This run uses the ASAP7 PDK with modified .lib files. The gates' delay, capacitance and power values were changed, so the results differ from those of the original ASAP7. The other PDK files (.lef, .gds, wire RC) are unchanged.

$ cat src/rtl/fetch_pc.sv
// Fetch program counter with boot/run/halt sequencing and CP0 redirects.
// Optional fetch address checking is enabled by defining FETCH_ADEL_CHECK_EN.
module fetch_pc #(
  parameter logic [31:0] RESET_PC  = 32'h0000_3000,
  parameter logic [31:0] EXC_ENTRY = 32'h0000_4180,
  parameter logic [31:0] HALT_PC   = 32'h0000_417C
) (
  input  logic        clk,
  input  logic        reset,
  input  logic        stall,
  input  logic [31:0] npc,
  input  logic        isBJ,
  input  logic        excReq,
  input  logic        eretReq,
  input  logic [31:0] epc,
  output logic [31:0] PC,
  output logic        pcValid,
  output logic        bd,
  output logic        halted,
  output logic        adel,
  output logic [4:0]  excCode,
  output logic [31:0] fetchCnt
);

  typedef enum logic [1:0] {BOOT, RUN, HALT} state_t;

  state_t      state_q, state_d;
  logic [31:0] pc_q, pc_d;
  logic [31:0] cnt_q, cnt_d;
  logic        bd_q, bd_d;

`ifdef FETCH_ADEL_CHECK_EN
  // Misaligned or outside user text/data window; BOOT never flags.
  assign adel    = (state_q != BOOT) &&
                   ((pc_q[1:0] != 2'b00) || (pc_q < 32'h0000_3000) || (pc_q > 32'h0000_6FFC));
  assign excCode = adel ? 5'd4 : 5'd0;
`else
  assign adel    = 1'b0;
  assign excCode = 5'd0;
`endif

  assign PC       = pc_q;
  assign bd       = bd_q;
  assign fetchCnt = cnt_q;
  assign halted   = (state_q == HALT);
  assign pcValid  = (state_q != BOOT) && !adel;

  always_comb begin
    state_d = state_q;
    pc_d    = pc_q;
    bd_d    = bd_q;
    cnt_d   = cnt_q;
    if (state_q == BOOT) begin
      state_d = RUN;
    end else begin
      if (pcValid && !stall && (state_q != HALT)) begin
        cnt_d = cnt_q + 32'd1;
      end
      // Redirects win over stall and halt so the handler can always be entered.
      if (excReq) begin
        pc_d    = EXC_ENTRY;
        bd_d    = 1'b0;
        state_d = RUN;
      end else if (eretReq) begin
        pc_d    = epc;
        bd_d    = 1'b0;
        state_d = RUN;
      end else if (stall || (state_q == HALT)) begin
        pc_d = pc_q;
      end else if (pc_q == HALT_PC) begin
        state_d = HALT;
      end else begin
        pc_d = npc;
        bd_d = isBJ;
      end
    end
  end

  always_ff @(posedge clk) begin
    if (reset) begin
      state_q <= BOOT;
      pc_q    <= RESET_PC;
      bd_q    <= 1'b0;
      cnt_q   <= 32'd0;
    end else begin
      state_q <= state_d;
      pc_q    <= pc_d;
      bd_q    <= bd_d;
      cnt_q   <= cnt_d;
    end
  end

endmodule

$ cat config.mk
export PLATFORM = asap7
export DESIGN_NAME = fetch_pc
export DESIGN_NICKNAME = d
export VERILOG_FILES = /design/src/rtl/fetch_pc.sv
export SDC_FILE = /design/constraint.sdc
export NUM_CORES = 1
export LEC_CHECK = 0
export BUFFER_PORTS_ARGS = -buffer_cell BUFx2_ASAP7_75t_R
export CELL_PAD_IN_SITES_DETAIL_PLACEMENT = 1
export CELL_PAD_IN_SITES_GLOBAL_PLACEMENT = 1
export CORE_MARGIN = 1
export CORE_UTILIZATION = 40
export CORNER = TC
export DETAILED_ROUTE_END_ITERATION = 10
export PLACE_DENSITY = 0.88
export RECOVER_POWER = 100
export SLEW_MARGIN = 20
export SYNTH_ARGS = -nofsm -noshare
export SYNTH_HDL_FRONTEND = slang
export SYNTH_SLANG_ARGS = --single-unit
export TC_NLDM_LIB_FILES = /design/modified/asap7sc7p5t_AO_RVT_TT_nldm_211120.lib /design/modified/asap7sc7p5t_INVBUF_RVT_TT_nldm_220122.lib /design/modified/asap7sc7p5t_OA_RVT_TT_nldm_211120.lib /design/modified/asap7sc7p5t_SIMPLE_RVT_TT_nldm_211120.lib /design/modified/asap7sc7p5t_SEQ_RVT_TT_nldm_220123.lib
$ cat constraint.sdc
# times in ps, capacitances in fF
create_clock -name clk -period 460 [get_ports clk]
set_input_delay 0 -clock clk [delete_from_list [all_inputs] [get_ports clk]]
set_output_delay 0 -clock clk [all_outputs]
set_load 0.5 [all_outputs]
$ cat asap7_excerpts/config.mk
# Some lines of asap7/config.mk
# A value set with ?= is a default, which the design's own settings replace.
export DONT_USE_CELLS          = *x1p*_ASAP7* *xp*_ASAP7*
export DONT_USE_CELLS          += SDF* ICG*
export IO_PLACER_H             ?= M4
export IO_PLACER_V             ?= M5
export MIN_ROUTING_LAYER       ?= M2
export MIN_CLK_ROUTING_LAYER   ?= M4
export MAX_ROUTING_LAYER       ?= M7
$ cat asap7_excerpts/tech.lef
# Some lines of asap7/lef/asap7_tech_1x_201209.lef
LAYER M1
  TYPE ROUTING ;
  DIRECTION VERTICAL ;
  PITCH 0.036 ;
  WIDTH 0.018 ;
END M1
LAYER M2
  TYPE ROUTING ;
  DIRECTION HORIZONTAL ;
  WIDTH 0.018 ;
  PITCH 0.045 0.036 ;
END M2
LAYER M3
  TYPE ROUTING ;
  DIRECTION VERTICAL ;
  PITCH 0.036 ;
  WIDTH 0.018 ;
END M3
LAYER M4
  TYPE ROUTING ;
  DIRECTION HORIZONTAL ;
  PITCH 0.048 ;
  WIDTH 0.024 ;
END M4
LAYER M5
  TYPE ROUTING ;
  DIRECTION VERTICAL ;
  PITCH 0.048 ;
  WIDTH 0.024 ;
END M5
LAYER M6
  TYPE ROUTING ;
  DIRECTION HORIZONTAL ;
  PITCH 0.064 ;
  WIDTH 0.032 ;
END M6
LAYER M7
  TYPE ROUTING ;
  DIRECTION VERTICAL ;
  PITCH 0.064 ;
  WIDTH 0.032 ;
  TYPE ROUTING ;
  DIRECTION VERTICAL ;
END M7
# Some lines of asap7/lef/asap7sc7p5t_28_R_1x_220121a.lef
SITE asap7sc7p5t
  CLASS CORE ;
  SIZE 0.054 BY 0.270 ;
END asap7sc7p5t
$ cat asap7_excerpts/setRC.tcl
# Some lines of asap7/setRC.tcl
# kohm/um and fF/um, for estimates until the routed wires are extracted.
set_layer_rc -layer M2 -resistance 4.62311E-02 -capacitance 1.84542E-01
set_layer_rc -layer M3 -resistance 3.63251E-02 -capacitance 1.53955E-01
set_layer_rc -layer M4 -resistance 2.03083E-02 -capacitance 1.89434E-01
set_layer_rc -layer M5 -resistance 1.93005E-02 -capacitance 1.71593E-01
set_layer_rc -layer M6 -resistance 1.18619E-02 -capacitance 1.76146E-01
set_layer_rc -layer M7 -resistance 1.25311E-02 -capacitance 1.47030E-01
set_wire_rc -signal -resistance 3.23151E-02 -capacitance 1.73323E-01
set_wire_rc -clock -resistance 5.13971E-02 -capacitance 1.44549E-01
$ cat asap7_excerpts/modified/cells.lib
/* modified .lib: these are not the original PDK's values */
/* An excerpt, not the whole library; the values are the modified ones that the flow read. It holds,
   for a selection of cell families, the type with the most total area after synthesis (run 1). It
   also covers part of the worst setup path after synthesis (run 1). Some of that path's arcs have
   their delay table, with only the index points near the path's slews and loads. Where several
   tables fit an arc's edges, the slowest sets its delay; tables that set no delay on this path are
   left out. The other tables are samples, cut to their first index points. All files have the units
   and conditions of the first. Everything else is left out. */
/* /design/modified/asap7sc7p5t_AO_RVT_TT_nldm_211120.lib (modified) */
library (asap7sc7p5t_AO_RVT_TT_nldm_211120) {
  delay_model : table_lookup;
  capacitive_load_unit (1,ff);
  leakage_power_unit : "1pW";
  time_unit : "1ps";
  voltage_unit : "1V";
  input_threshold_pct_fall : 50;
  input_threshold_pct_rise : 50;
  nom_voltage : 0.7;
  output_threshold_pct_fall : 50;
  output_threshold_pct_rise : 50;
  slew_lower_threshold_pct_fall : 10;
  slew_lower_threshold_pct_rise : 10;
  slew_upper_threshold_pct_fall : 90;
  slew_upper_threshold_pct_rise : 90;
  lu_table_template (delay_template_7x7_x1) {
    variable_1 : input_net_transition;
    variable_2 : total_output_net_capacitance;
  }
  cell (AO21x2_ASAP7_75t_R) {
    area : 0.10206;
    pin (Y) {
      direction : output;
      function : "(A1 * A2) + (B)";
      max_capacitance : 92.16;
      timing () {
        related_pin : "B";
        timing_sense : positive_unate;
        timing_type : combinational;
        when : "(!A1 * A2)";
        cell_rise (delay_template_7x7_x1) {
          index_1 ("20, 40, 80");
          index_2 ("1.44, 2.88");
          values ( \
            "27.1074, 31.3885", \
            "33.7615, 38.006", \
            "42.7118, 47.2719" \
          );
        }
      }
    }
    pin (A1) {
      direction : input;
      capacitance : 0.628663;
    }
    pin (A2) {
      direction : input;
      capacitance : 0.646134;
    }
    pin (B) {
      direction : input;
      capacitance : 0.646864;
    }
  }
  cell (AO222x2_ASAP7_75t_R) {
    area : 0.17496;
    leakage_power () {
      value : 303.547;
    }
    pin (Y) {
      direction : output;
      function : "(A1 * A2) + (B1 * B2) + (C1 * C2)";
      max_capacitance : 92.16;
    }
    pin (A1) {
      direction : input;
      capacitance : 0.619194;
    }
    pin (A2) {
      direction : input;
      capacitance : 0.581573;
    }
    pin (B1) {
      direction : input;
      capacitance : 0.61517;
    }
    pin (B2) {
      direction : input;
      capacitance : 0.563922;
    }
    pin (C1) {
      direction : input;
      capacitance : 0.665733;
    }
    pin (C2) {
      direction : input;
      capacitance : 0.616739;
    }
  }
}
/* /design/modified/asap7sc7p5t_INVBUF_RVT_TT_nldm_220122.lib (modified) */
library (asap7sc7p5t_INVBUF_RVT_TT_nldm_211120) {
  lu_table_template (delay_template_7x7_x1) {
    variable_1 : input_net_transition;
    variable_2 : total_output_net_capacitance;
  }
  cell (BUFx2_ASAP7_75t_R) {
    area : 0.0729;
    leakage_power () {
      value : 189.632;
    }
    pin (Y) {
      direction : output;
      function : "A";
      max_capacitance : 92.16;
    }
    pin (A) {
      direction : input;
      capacitance : 0.560993;
    }
  }
  cell (BUFx6f_ASAP7_75t_R) {
    area : 0.1458;
    pin (Y) {
      direction : output;
      function : "A";
      max_capacitance : 184.32;
      timing () {
        related_pin : "A";
        timing_sense : positive_unate;
        timing_type : combinational;
        cell_fall (delay_template_7x7_x1) {
          index_1 ("10, 20, 40");
          index_2 ("2.88, 5.76, 11.52, 23.04");
          values ( \
            "25.6444, 28.9075, 34.3702, 44.1164", \
            "30.8276, 34.0444, 39.5077, 49.2307", \
            "39.5469, 42.9233, 48.5764, 58.3792" \
          );
        }
      }
    }
    pin (A) {
      direction : input;
      capacitance : 1.26301;
    }
  }
  cell (INVx1_ASAP7_75t_R) {
    area : 0.04374;
    leakage_power () {
      value : 47.0661;
    }
    pin (Y) {
      direction : output;
      function : "!A";
      max_capacitance : 46.08;
      timing () {
        related_pin : "A";
        timing_sense : negative_unate;
        timing_type : combinational;
        cell_rise (delay_template_7x7_x1) {
          index_1 ("5, 10, 20");
          index_2 ("0.72, 1.44, 2.88");
          values ( \
            "9.11744, 12.9905, 20.5597", \
            "11.4832, 15.333, 22.853", \
            "15.303, 20.1546, 27.9373" \
          );
        }
      }
    }
    pin (A) {
      direction : input;
      capacitance : 0.830704;
    }
  }
}
/* /design/modified/asap7sc7p5t_OA_RVT_TT_nldm_211120.lib (modified) */
library (asap7sc7p5t_OA_RVT_TT_nldm_211120) {
  lu_table_template (delay_template_7x7_x1) {
    variable_1 : input_net_transition;
    variable_2 : total_output_net_capacitance;
  }
  cell (OA211x2_ASAP7_75t_R) {
    area : 0.11664;
    leakage_power () {
      value : 131.51;
    }
    pin (Y) {
      direction : output;
      function : "(A1 * B * C) + (A2 * B * C)";
      max_capacitance : 92.16;
      timing () {
        related_pin : "A1";
        timing_sense : positive_unate;
        timing_type : combinational;
        cell_rise (delay_template_7x7_x1) {
          index_1 ("5, 10, 20");
          index_2 ("1.44, 2.88, 5.76");
          values ( \
            "29.6961, 34.4221, 42.3126", \
            "31.2866, 36.0185, 43.8997", \
            "34.7804, 39.4952, 47.3531" \
          );
        }
      }
    }
    pin (A1) {
      direction : input;
      capacitance : 0.614996;
    }
    pin (A2) {
      direction : input;
      capacitance : 0.651304;
    }
    pin (B) {
      direction : input;
      capacitance : 0.496203;
    }
    pin (C) {
      direction : input;
      capacitance : 0.509612;
    }
  }
}
/* /design/modified/asap7sc7p5t_SIMPLE_RVT_TT_nldm_211120.lib (modified) */
library (asap7sc7p5t_SIMPLE_RVT_TT_nldm_211120) {
  lu_table_template (delay_template_7x7_x1) {
    variable_1 : input_net_transition;
    variable_2 : total_output_net_capacitance;
  }
  power_lut_template (power_template_7x7_x1) {
    variable_1 : input_transition_time;
    variable_2 : total_output_net_capacitance;
  }
  cell (AND3x1_ASAP7_75t_R) {
    area : 0.08748;
    leakage_power () {
      value : 112.851;
    }
    pin (Y) {
      direction : output;
      function : "(A * B * C)";
      max_capacitance : 46.08;
      internal_power () {
        related_pin : "C";
        rise_power (power_template_7x7_x1) {
          index_1 ("5, 10");
          index_2 ("0.72, 1.44, 2.88");
          values ( \
            "0.109611, 0.114392, 0.119531", \
            "0.106006, 0.110569, 0.115738" \
          );
        }
      }
    }
    pin (A) {
      direction : input;
      capacitance : 0.666423;
    }
    pin (B) {
      direction : input;
      capacitance : 0.624907;
    }
    pin (C) {
      direction : input;
      capacitance : 0.624088;
    }
  }
  cell (AND4x1_ASAP7_75t_R) {
    area : 0.10206;
    pin (Y) {
      direction : output;
      function : "(A * B * C * D)";
      max_capacitance : 46.08;
      timing () {
        related_pin : "A";
        timing_sense : positive_unate;
        timing_type : combinational;
        cell_rise (delay_template_7x7_x1) {
          index_1 ("40, 80, 160, 320");
          index_2 ("0.72, 1.44, 2.88");
          values ( \
            "55.4924, 62.0802, 73.0438", \
            "66.7876, 73.4094, 84.6194", \
            "83.5568, 90.2874, 101.547", \
            "106.742, 114.402, 125.921" \
          );
        }
      }
    }
    pin (A) {
      direction : input;
      capacitance : 0.671921;
    }
    pin (B) {
      direction : input;
      capacitance : 0.624349;
    }
    pin (C) {
      direction : input;
      capacitance : 0.620714;
    }
    pin (D) {
      direction : input;
      capacitance : 0.64159;
    }
  }
  cell (NAND2x1_ASAP7_75t_R) {
    area : 0.08748;
    leakage_power () {
      value : 82.112;
    }
    pin (Y) {
      direction : output;
      function : "(!A) + (!B)";
      max_capacitance : 46.08;
      timing () {
        related_pin : "A";
        timing_sense : negative_unate;
        timing_type : combinational;
        cell_rise (delay_template_7x7_x1) {
          index_1 ("5, 10");
          index_2 ("0.72, 1.44");
          values ( \
            "12.9714, 16.6766", \
            "15.1156, 18.9425" \
          );
        }
      }
    }
    pin (A) {
      direction : input;
      capacitance : 1.39616;
    }
    pin (B) {
      direction : input;
      capacitance : 1.39637;
    }
  }
  cell (NOR2x1_ASAP7_75t_R) {
    area : 0.08748;
    leakage_power () {
      value : 114.067;
    }
    pin (Y) {
      direction : output;
      function : "(!A * !B)";
      max_capacitance : 46.08;
    }
    pin (A) {
      direction : input;
      capacitance : 1.07146;
    }
    pin (B) {
      direction : input;
      capacitance : 1.08838;
    }
  }
  cell (NOR3x1_ASAP7_75t_R) {
    area : 0.16038;
    pin (Y) {
      direction : output;
      function : "(!A * !B * !C)";
      max_capacitance : 46.08;
      timing () {
        related_pin : "A";
        timing_sense : negative_unate;
        timing_type : combinational;
        cell_rise (delay_template_7x7_x1) {
          index_1 ("10, 20");
          index_2 ("5.76, 11.52");
          values ( \
            "44.9168, 78.0843", \
            "49.2338, 82.3488" \
          );
        }
      }
    }
    pin (A) {
      direction : input;
      capacitance : 1.40795;
    }
    pin (B) {
      direction : input;
      capacitance : 1.36768;
    }
    pin (C) {
      direction : input;
      capacitance : 1.32166;
    }
  }
  cell (OR2x2_ASAP7_75t_R) {
    area : 0.08748;
    pin (Y) {
      direction : output;
      function : "(A) + (B)";
      max_capacitance : 92.16;
      timing () {
        related_pin : "B";
        timing_sense : positive_unate;
        timing_type : combinational;
        cell_fall (delay_template_7x7_x1) {
          index_1 ("20, 40");
          index_2 ("1.44, 2.88, 5.76");
          values ( \
            "34.6986, 39.0475, 46.2855", \
            "42.2479, 46.6622, 53.937" \
          );
        }
      }
    }
    pin (A) {
      direction : input;
      capacitance : 0.592859;
    }
    pin (B) {
      direction : input;
      capacitance : 0.609294;
    }
  }
  cell (OR3x1_ASAP7_75t_R) {
    area : 0.08748;
    leakage_power () {
      value : 74.0899;
    }
    pin (Y) {
      direction : output;
      function : "(A) + (B) + (C)";
      max_capacitance : 46.08;
      internal_power () {
        related_pin : "C";
        rise_power (power_template_7x7_x1) {
          index_1 ("5, 10, 20");
          index_2 ("0.72, 1.44");
          values ( \
            "0.172911, 0.180146", \
            "0.166536, 0.173636", \
            "0.1599, 0.165452" \
          );
        }
      }
    }
    pin (A) {
      direction : input;
      capacitance : 0.692066;
    }
    pin (B) {
      direction : input;
      capacitance : 0.647083;
    }
    pin (C) {
      direction : input;
      capacitance : 0.647417;
    }
  }
  cell (OR5x2_ASAP7_75t_R) {
    area : 0.13122;
    pin (Y) {
      direction : output;
      function : "(A) + (B) + (C) + (D) + (E)";
      max_capacitance : 92.16;
      timing () {
        related_pin : "A";
        timing_sense : positive_unate;
        timing_type : combinational;
        cell_fall (delay_template_7x7_x1) {
          index_1 ("10, 20");
          index_2 ("1.44, 2.88, 5.76");
          values ( \
            "60.9685, 67.688, 77.9814", \
            "63.5762, 70.1966, 80.5169" \
          );
        }
      }
    }
    pin (A) {
      direction : input;
      capacitance : 0.605013;
    }
    pin (B) {
      direction : input;
      capacitance : 0.549289;
    }
    pin (C) {
      direction : input;
      capacitance : 0.547132;
    }
    pin (D) {
      direction : input;
      capacitance : 0.548908;
    }
    pin (E) {
      direction : input;
      capacitance : 0.592246;
    }
  }
  cell (TIELOx1_ASAP7_75t_R) {
    area : 0.04374;
    leakage_power () {
      value : 1.2748;
    }
    pin (L) {
      direction : output;
      function : "0";
    }
  }
  cell (XNOR2x2_ASAP7_75t_R) {
    area : 0.16038;
    leakage_power () {
      value : 201.056;
    }
    pin (Y) {
      direction : output;
      function : "(A * B) + (!A * !B)";
      max_capacitance : 92.16;
      timing () {
        related_pin : "A";
        timing_sense : positive_unate;
        timing_type : combinational;
        when : "B";
        cell_rise (delay_template_7x7_x1) {
          index_1 ("5, 10, 20");
          index_2 ("1.44, 2.88");
          values ( \
            "20.78, 24.287", \
            "21.8756, 25.3821", \
            "24.009, 27.5038" \
          );
        }
      }
    }
    pin (A) {
      direction : input;
      capacitance : 1.43953;
    }
    pin (B) {
      direction : input;
      capacitance : 1.39172;
    }
  }
}
/* /design/modified/asap7sc7p5t_SEQ_RVT_TT_nldm_220123.lib (modified) */
library (asap7sc7p5t_SEQ_RVT_TT_nldm_220123) {
  lu_table_template (delay_template_7x7) {
    variable_1 : input_net_transition;
    variable_2 : total_output_net_capacitance;
  }
  power_lut_template (passive_power_template_7x1) {
    variable_1 : input_transition_time;
  }
  cell (DFFHQNx1_ASAP7_75t_R) {
    area : 0.2916;
    leakage_power () {
      value : 294.063;
    }
    pin (QN) {
      direction : output;
      function : "IQN";
      max_capacitance : 46.08;
      timing () {
        related_pin : "CLK";
        timing_sense : non_unate;
        timing_type : rising_edge;
        cell_fall (delay_template_7x7) {
          index_1 ("5, 10, 20");
          index_2 ("0.72, 1.44");
          values ( \
            "39.495, 44.0473", \
            "41.0077, 45.5589", \
            "43.8538, 48.4063" \
          );
        }
      }
    }
    pin (CLK) {
      direction : input;
      capacitance : 0.479483;
      internal_power () {
        when : "(!D * !QN)";
        fall_power (passive_power_template_7x1) {
          index_1 ("5, 10");
          values ( \
            "0.648436, 0.644558" \
          );
        }
      }
    }
    pin (D) {
      direction : input;
      capacitance : 0.56441;
    }
    ff (IQN,IQNN) {
      clocked_on : "CLK";
      next_state : "!D";
    }
  }
}
(results with the modified .lib)
After elaboration in Yosys (flattened, before gate mapping)
Cells that the tools add are included.
{"block": "totals", "out_inout_bits": 73, "ff_bits": 67, "in_bits": 70, "word_cells": 39}
{"block": "op_classes", "reduce_logical": 12, "bitwise": 2, "n_eq_ne": 6, "mux": 13, "n_addsub": 1}
{"cell": "two-way mux 32 bit", "count": 4}
{"cell": "adder 32 x 1 -> 32 bit (second input constant)", "count": 1}
{"cell": "== test 32 x 15 -> 1 bit (second input constant)", "count": 1}
{"cell": "two-way mux 1 bit", "count": 9}
{"cell": "inequality test 3 bit (second input constant)", "count": 2}
{"cell": "AND reduction 2 bit", "count": 3}
{"cell": "inequality test 4 bit (second input constant)", "count": 1}
{"cell": "nonzero test 4 bit", "count": 1}
{"cell": "OR reduction 4 bit", "count": 1}
{"cell": "AND reduction 3 bit", "count": 1}
{"cell": "== test 2 bit (second input constant)", "count": 1}
{"cell": "logical AND 1 bit", "count": 2}
{"cell": "logical NOT 2 bit", "count": 1}
{"cell": "inequality test 2 bit (second input constant)", "count": 1}
{"cell": "inverter 1 bit", "count": 2}
{"cell": "nonzero test 2 bit", "count": 1}
{"cell": "logical NOT 1 bit", "count": 1}
{"cell": "logical OR 1 bit", "count": 1}

Logic depth before layout (Yosys ltp)
Gate-level depths: netlist (run 1).
{"block": "logic_depth", "ltp_word": 6, "ltp_mapped": 8}

Worst setup path after synthesis (run 1)
Ideal clock, no wire load.
{"block": "synth_timing", "path_type": "register to register", "startpoint": "reg state_q[0]", "endpoint": "reg cnt_q[31], in the netlist fetchCnt[31]", "slack_ps": 61.7, "n_path_buf": 2, "stages_incl_launch_ff": 8, "arrival_ps": 380.8, "path_cell_list": "DFFHQNx1 BUFx6f OR5x2 OR2x2 BUFx6f NOR3x1 AND4x1 AO21x2"}
{"block": "synth_between", "elab_chain_len": 4}
{"element": "from (decl)", "line": "27", "source": "state_t state_q, state_d;"}
{"element": "from (signal assigned)", "line": "86", "source": "state_q <= state_d;"}
{"element": "nonzero test 2 bit", "line": "46", "source": "assign pcValid = (state_q != BOOT) && !adel;"}
{"element": "logical AND 1 bit (2 in series)", "line": "56", "source": "if (pcValid && !stall && (state_q != HALT)) begin"}
{"element": "AND reduction 2 bit (no source line) (*)"}
{"element": "to (signal assigned)", "line": "89", "source": "cnt_q <= cnt_d;"}
{"element": "to (decl)", "line": "29", "source": "logic [31:0] cnt_q, cnt_d;"}
Mark *: on every way between the ends. The rest lies on a longest branch, timed or not.
A chain may end at the register's enable or synchronous reset.

Worst setup path after layout (run 1)
{"block": "layout_timing", "startpoint": "reg pc_q[7], in the netlist PC[7]", "endpoint": "reg pc_q[9], in the netlist PC[9]"}
{"block": "layout_between", "elab_chain_len": 3}
{"element": "from (decl)", "line": "28", "source": "logic [31:0] pc_q, pc_d;"}
{"element": "from (signal assigned)", "line": "87", "source": "pc_q <= pc_d;"}
{"element": "== test 32 x 15 -> 1 bit", "line": "70", "source": "end else if (pc_q == HALT_PC) begin"}
{"element": "inequality test 3 bit (no source line)"}
{"element": "AND reduction 3 bit (no source line)"}
No other way between the ends.

Use of the excerpt's cells after synthesis (run 1)
{"cell_type": "DFFHQNx1", "count": 67, "total_area_um2": 19.537}
{"cell_type": "OR3x1", "count": 51, "total_area_um2": 4.461}
{"cell_type": "AND3x1", "count": 48, "total_area_um2": 4.199}
{"cell_type": "INVx1", "count": 95, "total_area_um2": 4.155}
{"cell_type": "AO222x2", "count": 22, "total_area_um2": 3.849}
{"cell_type": "NOR2x1", "count": 39, "total_area_um2": 3.412}
{"cell_type": "BUFx2", "count": 42, "total_area_um2": 3.062}
{"cell_type": "AND4x1", "count": 16, "total_area_um2": 1.633}
{"cell_type": "NAND2x1", "count": 18, "total_area_um2": 1.575}
{"cell_type": "OR2x2", "count": 10, "total_area_um2": 0.875}
{"cell_type": "OA211x2", "count": 7, "total_area_um2": 0.816}
{"cell_type": "BUFx6f", "count": 4, "total_area_um2": 0.583}
{"cell_type": "NOR3x1", "count": 1, "total_area_um2": 0.160}
{"cell_type": "XNOR2x2", "count": 1, "total_area_um2": 0.160}
{"cell_type": "OR5x2", "count": 1, "total_area_um2": 0.131}
{"cell_type": "AO21x2", "count": 1, "total_area_um2": 0.102}
{"cell_type": "TIELOx1", "count": 1, "total_area_um2": 0.044}
{"cell_type": "other types (22)", "count": 143, "total_area_um2": 15.951}
{"cell_type": "total", "count": 567, "total_area_um2": 64.706}

Worst setup path after synthesis (run 1), arc by arc
Ideal clock, no wire load.
{"block": "synth_launch", "path_type": "register to register", "launch_clock_arrival_ps": 0.0}
{"cell_type": "DFFHQNx1", "arc": "CLK->QN", "edge_in_out": "rise->fall", "input_slew_ps": 0.0, "output_load_fF": 1.26, "cell_delay_ps": 41.4}
{"cell_type": "BUFx6f", "arc": "A->Y", "edge_in_out": "fall->fall", "input_slew_ps": 20.4, "output_load_fF": 6.14, "cell_delay_ps": 34.6}
{"cell_type": "OR5x2", "arc": "A->Y", "edge_in_out": "fall->fall", "input_slew_ps": 17.1, "output_load_fF": 3.28, "cell_delay_ps": 70.9}
{"cell_type": "OR2x2", "arc": "B->Y", "edge_in_out": "fall->fall", "input_slew_ps": 34.4, "output_load_fF": 1.26, "cell_delay_ps": 39.6}
{"cell_type": "BUFx6f", "arc": "A->Y", "edge_in_out": "fall->fall", "input_slew_ps": 14.3, "output_load_fF": 7.72, "cell_delay_ps": 33.0}
{"cell_type": "NOR3x1", "arc": "A->Y", "edge_in_out": "fall->rise", "input_slew_ps": 19.6, "output_load_fF": 8.06, "cell_delay_ps": 62.3}
{"cell_type": "AND4x1", "arc": "A->Y", "edge_in_out": "rise->rise", "input_slew_ps": 112.5, "output_load_fF": 0.64, "cell_delay_ps": 72.8}
{"cell_type": "AO21x2", "arc": "B->Y", "edge_in_out": "rise->rise", "input_slew_ps": 25.1, "output_load_fF": 0.56, "cell_delay_ps": 26.2}
{"block": "synth_capture", "arrival_ps": 380.8, "t_required_ps": 442.4, "slack_ps": 61.7}

(results with the modified .lib)
==> reports/qor.txt, run 1 <==
status: completed
CTS tree: done
Post-Layout Cell Count: 805
CTS Buffer Depth: 2
Final Hold Fails: 0
Num CTS Buffers: 9
Synthesis Warnings: 1
post-CTS setup buffers: 0
Setup TNS: 0 ps
crit path kind: reg -> reg
floorplan row count: 46
arrival time at the worst endpoint: 535 ps
commonest non-fill, non-tap cells in the layout: BUFx2 (172), INVx1 (93), DFFHQNx1 (67), OR3x1 (51), AND3x1 (48)
ant diodes: 0
R2R depth: 5
Initial Utilization: 41.05%
Clk Latency, worst-skew pair: 96 ps
Worst Path Max Fanout: 23
Core ar.: 157.6 um^2
first-pass GRT wire length: 2.791 mm
share of layout cells above drive strength 1: 42.08%
Avg Cell Area, Syn: 0.1141 um^2
VDD IR max: 1.776 mV
gpl congestion: 0.5665
most common cell after layout, fill and taps aside: BUFx2
Period minus WS final: 443.7 ps
DRC errors left: 0
leading area contributor after synthesis: DFFHQNx1
Startpoint Class: register
Area contributors post-synth: DFFHQNx1 (30%), OR3x1 (6.9%), AND3x1 (6.5%)
I/O Pins: 143
Final period util: 96.47%
GRT Resource Usage Total: 10.08%
pin count of the biggest net entering global routing: 51
Worst EP required: 551 ps
ys async rst share: 0%
average wire per standard cell: 2.185 um
Tightest Hold Check Type: in -> reg
CTS clk-pin slew, worst paths: 31 ps
area grow syn2layout: 20.69%
NumNets Final: 779
Final setup violation count: 0
total power: 0.4931 mW
Pwr Density: 6315 nW/um^2
Yosys reg bits: 67
RSZ-0062 raised after global routing: false
initial DRC count: 146
final core occ: 49.55%
Placed Cells: 759
TritonCTS Sinks: 67
vias in the first global route: 5,724
post-synthesis cell count: 567
CTS H-tree lvls: 3
Post-Syn Area: 64.71 um^2
cts repair resizes: 0
Worst Max-Slew Pin Slew: 244.1 ps
Seq/Total Area, Yosys: 30.19%
grt ovf: 0
Leak Pwr: 84.82 nW
ys flop type: DFFHQNx1
Yosys top cell area share: 30.19%
Antenna Violating Nets Remaining: 0
DIE AREA: 216.6 um^2
final WL: 1.759 mm
Vias per Instance: 7.142
DP HPWL: 1.328 mm
Final Skew: 5.358 ps
final max-slew violation count: 0
fillers: 1,173
Max Cap Viol: 0
root buffer cell: BUFx4
FF/Latch Area: 19.54 um^2
crit end category: register
Slew HR: 23.71%
die outline width: 14.72 um
IO Port Bufs: 136
drt first pass iters: 4
Chip Height: 14.72 um
Netlist cell types: 39
Multi-input gate area: 36.60 um^2
routed vias: 5,749
FMAX: 2254 MHz
WHS Path Cells: 4
[critical path: stages (launching register included)]
cell and delay, ps:
DFFHQNx1 59, AND4x1 56, AND5x2 74, AND3x1 68
NAND2x1 84, AO222x2 92
[kinds of logic after synthesis]
logic type      Yosys count  share of synthesized area, %
simple gates            247                         35.24
buf+inv                 148                         13.05
xor+xnor                  1                        0.2479
compound gates          103                         21.20
other cells               1                       0.06760
flops                    67                         30.19
[metrics by stage]
step | hold slack, ps | cell area, um^2 | setup WS, ps
6_report | 10.73 | 78.09 | 16.25
5_1_grt | 5.041 | 78.09 | 6.165
4_1_cts | 8.053 | 78.24 | 17.91
3_5_place_dp | 58.45 | 74.45 | 23.00
3_3_place_gp | 58.38 | 74.45 | 29.24
2_1_floorplan | 51.43 | 64.92 | 61.66
[final timing paths]
check               startpoint           end  slack (ps)
hold reg to reg   fetchCnt[27]  fetchCnt[27]          68
setup / recovery         PC[7]         PC[9]          16
setup reg to reg         PC[7]         PC[9]          16
hold / removal          npc[4]         PC[4]          11
[report_power, final]
| group | internal (mW) | leakage (nW) | switching [mW] |
|---|---|---|---|
| clock | 0.108 | 2.44 | 0.0610 |
| sequential | 0.204 | 19.0 | 0.00604 |
| combinational | 0.0664 | 63.4 | 0.0479 |
| total | 0.378 | 84.8 | 0.115 |
[state kept, by name, summed over array words and instances (netlist names)]
signal / count
state_q: 2
PC: 32
fetchCnt: 32
bd: 1
[Yosys cell counts, types with 5 or more instances]
cell / n
OAI21x1: 5
AND3x1: 48
INVx1: 95
OA21x2: 8
OR4x1: 11
OR3x1: 51
AO21x1: 16
OA211x2: 7
AO33x2: 5
NAND2x1: 18
BUFx2: 42
BUFx3: 6
NOR2x1: 39
AO222x2: 22
AND4x1: 16
AND2x2: 38
AOI21x1: 25
OR2x2: 10
DFFHQNx1: 67
[metal layers]
layer  track usage [%]  wire length, um
M5               3.900              103
M3               21.69              898
M2               19.74              578
M6                   0                0
M7                   0                0
M4               3.539              179
[what timing repair did]
| item | 4_1_cts | 5_1_grt |
|---|---|---|
| endpoints found under the hold margin | 30 | 0 |
| hold buffers | 31 | 0 |
| setup endpoints to repair | 0 | 0 |
[layout make-up]
type / count / share of cell area, %
Clock buffer: 13 / 1.811
Clock inverter: 2 / 0.1494
Inverter: 95 / 5.358
Multi-Input combinational cell: 351 / 46.86
Sequential cell: 67 / 25.02
Tap cell: 92 / 3.435
Tie cell: 6 / 0.3361
Timing Repair Buffer: 179 / 17.03
Note: power is estimated with default switching activity, not from simulation.
==> run 2, diff against run 1 <==
SETUP_SLACK_MARGIN = 40.0   (was unset)
clock period = 462 ps   (was 460 ps; I/O delays follow)
(results with the modified .lib)
==> run 2 against run 1 <==
Power grew 0.48%. Sequential share of layout area shrank 0.098 points. Design area grew 0.39%. Die area is the same. Hold slack lost 2.7 ps. Global-route usage shrank 0.16 points. Critical path type unchanged. Cell count grew 0.25%. Highest routed layer unchanged. First-iteration DRC count grew 2.7%. Worst setup slack gained 16 ps. Critical endpoint is now PC[13]. Non-clock buffer count grew 1. Wire length grew 0.34%.
==> reports/qor.txt, run 2 (synthesis results as in run 1) <==
Period minus WS final: 429.7 ps (was 443.7 ps)
initial DRC count: 150 (was 146)
Reg power frac: 42.1% (was 42.6%)
Worst Path Max Fanout: 10 (was 23)
ant diodes: 0 (unchanged)
NumNets Final: 780 (was 779)
Num CTS Buffers: 9 (unchanged)
Logic pwr share: 23.0% (was 23.2%)
grt ovf: 0 (unchanged)
floorplan row count: 46 (unchanged)
arrival time at the worst endpoint: 512 ps (was 535 ps)
Final Skew: 6.882 ps (was 5.358 ps)
GRT Resource Usage Total: 9.923% (was 10.08%)
R2R depth: 6 (was 5)
Critical Path Stages: 6 (was 5)
WP buf/inv: 1 (was 0)
average wire per standard cell: 2.187 um (was 2.185 um)
Core ar.: 157.6 um^2 (unchanged)
die outline width: 14.72 um (unchanged)
area grow syn2layout: 21.16% (was 20.69%)
WHS: 8.037 ps (was 10.73 ps)
final max-slew violation count: 0 (unchanged)
CTS H-tree lvls: 3 (unchanged)
Pwr Density: 6320 nW/um^2 (was 6315 nW/um^2)
gpl congestion: 0.5637 (was 0.5665)
FMAX: 2327 MHz (was 2254 MHz)
Multi-input gate area: 36.60 um^2 (unchanged)
Worst Max-Slew Pin Slew: 244.4 ps (was 244.1 ps)
status: completed (unchanged)
Psw: 0.1196 mW (was 0.1150 mW)
Largest delay share family, worst path: simple AND/OR/NAND/NOR gates (unchanged)
Vias per Instance: 7.050 (was 7.142)
Post-Place Cell Area: 74.59 um^2 (was 74.45 um^2)
most frequent cell on the critical path: AND4x1
Clk network pwr share: 34.9% (was 34.2%)
Worst EP required: 545 ps (was 551 ps)
WHS Path Cells: 5 (was 4)
TritonCTS Sinks: 67 (unchanged)
post-CTS setup buffers: 0 (unchanged)
commonest non-fill, non-tap cells in the layout: BUFx2 (171), INVx1 (93), DFFHQNx1 (67), OR3x1 (51), AND3x1 (47) (was BUFx2 (172), INVx1 (93), DFFHQNx1 (67), OR3x1 (51), AND3x1 (48))
Startpoint Class: register (unchanged)
Leak Pwr: 85.91 nW (was 84.82 nW)
Cell Chain, Critical Path: AND4x1, AND5x1, AND3x1, BUFx3, AO221x1, AND4x1 (was AND4x1, AND5x2, AND3x1, NAND2x1, AO222x2)
pin count of the biggest net entering global routing: 51 (unchanged)
Slew HR: 23.64% (was 23.71%)
Tightest Hold Check Type: in -> reg (unchanged)
VDD IR max: 1.965 mV (was 1.776 mV)
share of layout cells above drive strength 1: 42.38% (was 42.08%)
Antenna Violating Nets Remaining: 0 (unchanged)
IO Port Bufs: 136 (unchanged)
DP HPWL: 1.319 mm (was 1.328 mm)
DIE AREA: 216.6 um^2 (unchanged)
final core occ: 49.74% (was 49.55%)
Setup TNS: 0 ps (unchanged)
drt first pass iters: 4 (unchanged)
Clk Latency, worst-skew pair: 98 ps (was 96 ps)
CTS tree: done (unchanged)
FF/Latch Area: 19.54 um^2 (unchanged)
CP max stage delay: 81 ps (was 92 ps)
crit path kind: reg -> reg (unchanged)
Final Hold Fails: 0 (unchanged)
root buffer cell: BUFx4 (unchanged)
fin area: 78.40 um^2 (was 78.09 um^2)
Chip Height: 14.72 um (unchanged)
vias in the first global route: 5,711 (was 5,724)
first-pass GRT wire length: 2.748 mm (was 2.791 mm)
RSZ-0062 raised after global routing: false (unchanged)
most common cell after layout, fill and taps aside: BUFx2 (unchanged)
Internal: 0.3757 mW (was 0.3781 mW)
fillers: 1,159 (was 1,173)
CTS clk-pin slew, worst paths: 35 ps (was 31 ps)
Final period util: 93.00% (was 96.47%)
Slowest-stage cell, CP: AND5x1 (was AO222x2)
final WL: 1.765 mm (was 1.759 mm)
Final setup violation count: 0 (unchanged)
CTS Buffer Depth: 2 (unchanged)
routed vias: 5,689 (was 5,749)
I/O Pins: 143 (unchanged)
switch share: 24.15% (was 23.31%)
crit end category: register (unchanged)
Initial Utilization: 41.05% (unchanged)
Max Cap Viol: 0 (unchanged)
DRC errors left: 0 (unchanged)
## run 2: worst reg2reg max path, delay by kind of cell, from the launching register on
family                 cells  stage delay, ps
AO/OA/AOI/OAI              1              48
flip-flops                 1              55
buffers and inverters      1              55
AND/OR/NAND/NOR            4             257
## run 2: power by group through the flow
stage               clock [mW]  combinational (mW)  sequential, mW
floorplan                    0              0.0744           0.216
global placement             0               0.105           0.217
detailed placement           0               0.107           0.217
CTS                      0.174               0.114           0.209
global route             0.179               0.119           0.209
finish                   0.173               0.114           0.209
## run 2: layout make-up
class / instances / share of cell area (%)
multi-input combinational: 351 / 46.68
clock buffer: 12 / 1.711
clock inverter: 4 / 0.3348
sequential: 67 / 24.92
timing repair buffer: 180 / 17.26
inverter: 95 / 5.338
tap: 92 / 3.422
tie: 6 / 0.3348
## run 2: timing repair
| action | CTS | global route |
|---|---|---|
| endpoints found under the setup margin | 21 | 11 |
| hold buffers | 31 | 0 |
| gates resized for setup | 1 | 7 |
| hold endpoints to repair | 30 | 0 |
## run 2: metrics by stage
step	total power, mW	instances	worst slack (ps)
final	0.4955	807	32.35
after global routing	0.5066	807	21.82
after global placement	0.3221	760	40.80
after detailed placement	0.3238	760	36.26
after floorplan	0.2908	572	63.66
after CTS	0.4964	807	32.72
## run 2: per-layer routing
layer | wire (um) | vias to the layer above | track usage (%)
M1 | - | 2227 | -
M4 | 175 | 98 | 3.984
M7 | 0 | - | 0
M6 | 0 | 0 | 0
M5 | 95 | 0 | 3.649
M2 | 596 | 2980 | 18.90
M3 | 897 | 384 | 21.58
## run 2: path summary, 6_finish.rpt
check | endpoint | start | slack [ps]
max | PC[13] | PC[25] | 32
min | PC[19] | epc[19] | 8
max reg2reg | PC[13] | PC[25] | 32
min reg2reg | fetchCnt[29] | fetchCnt[29] | 68
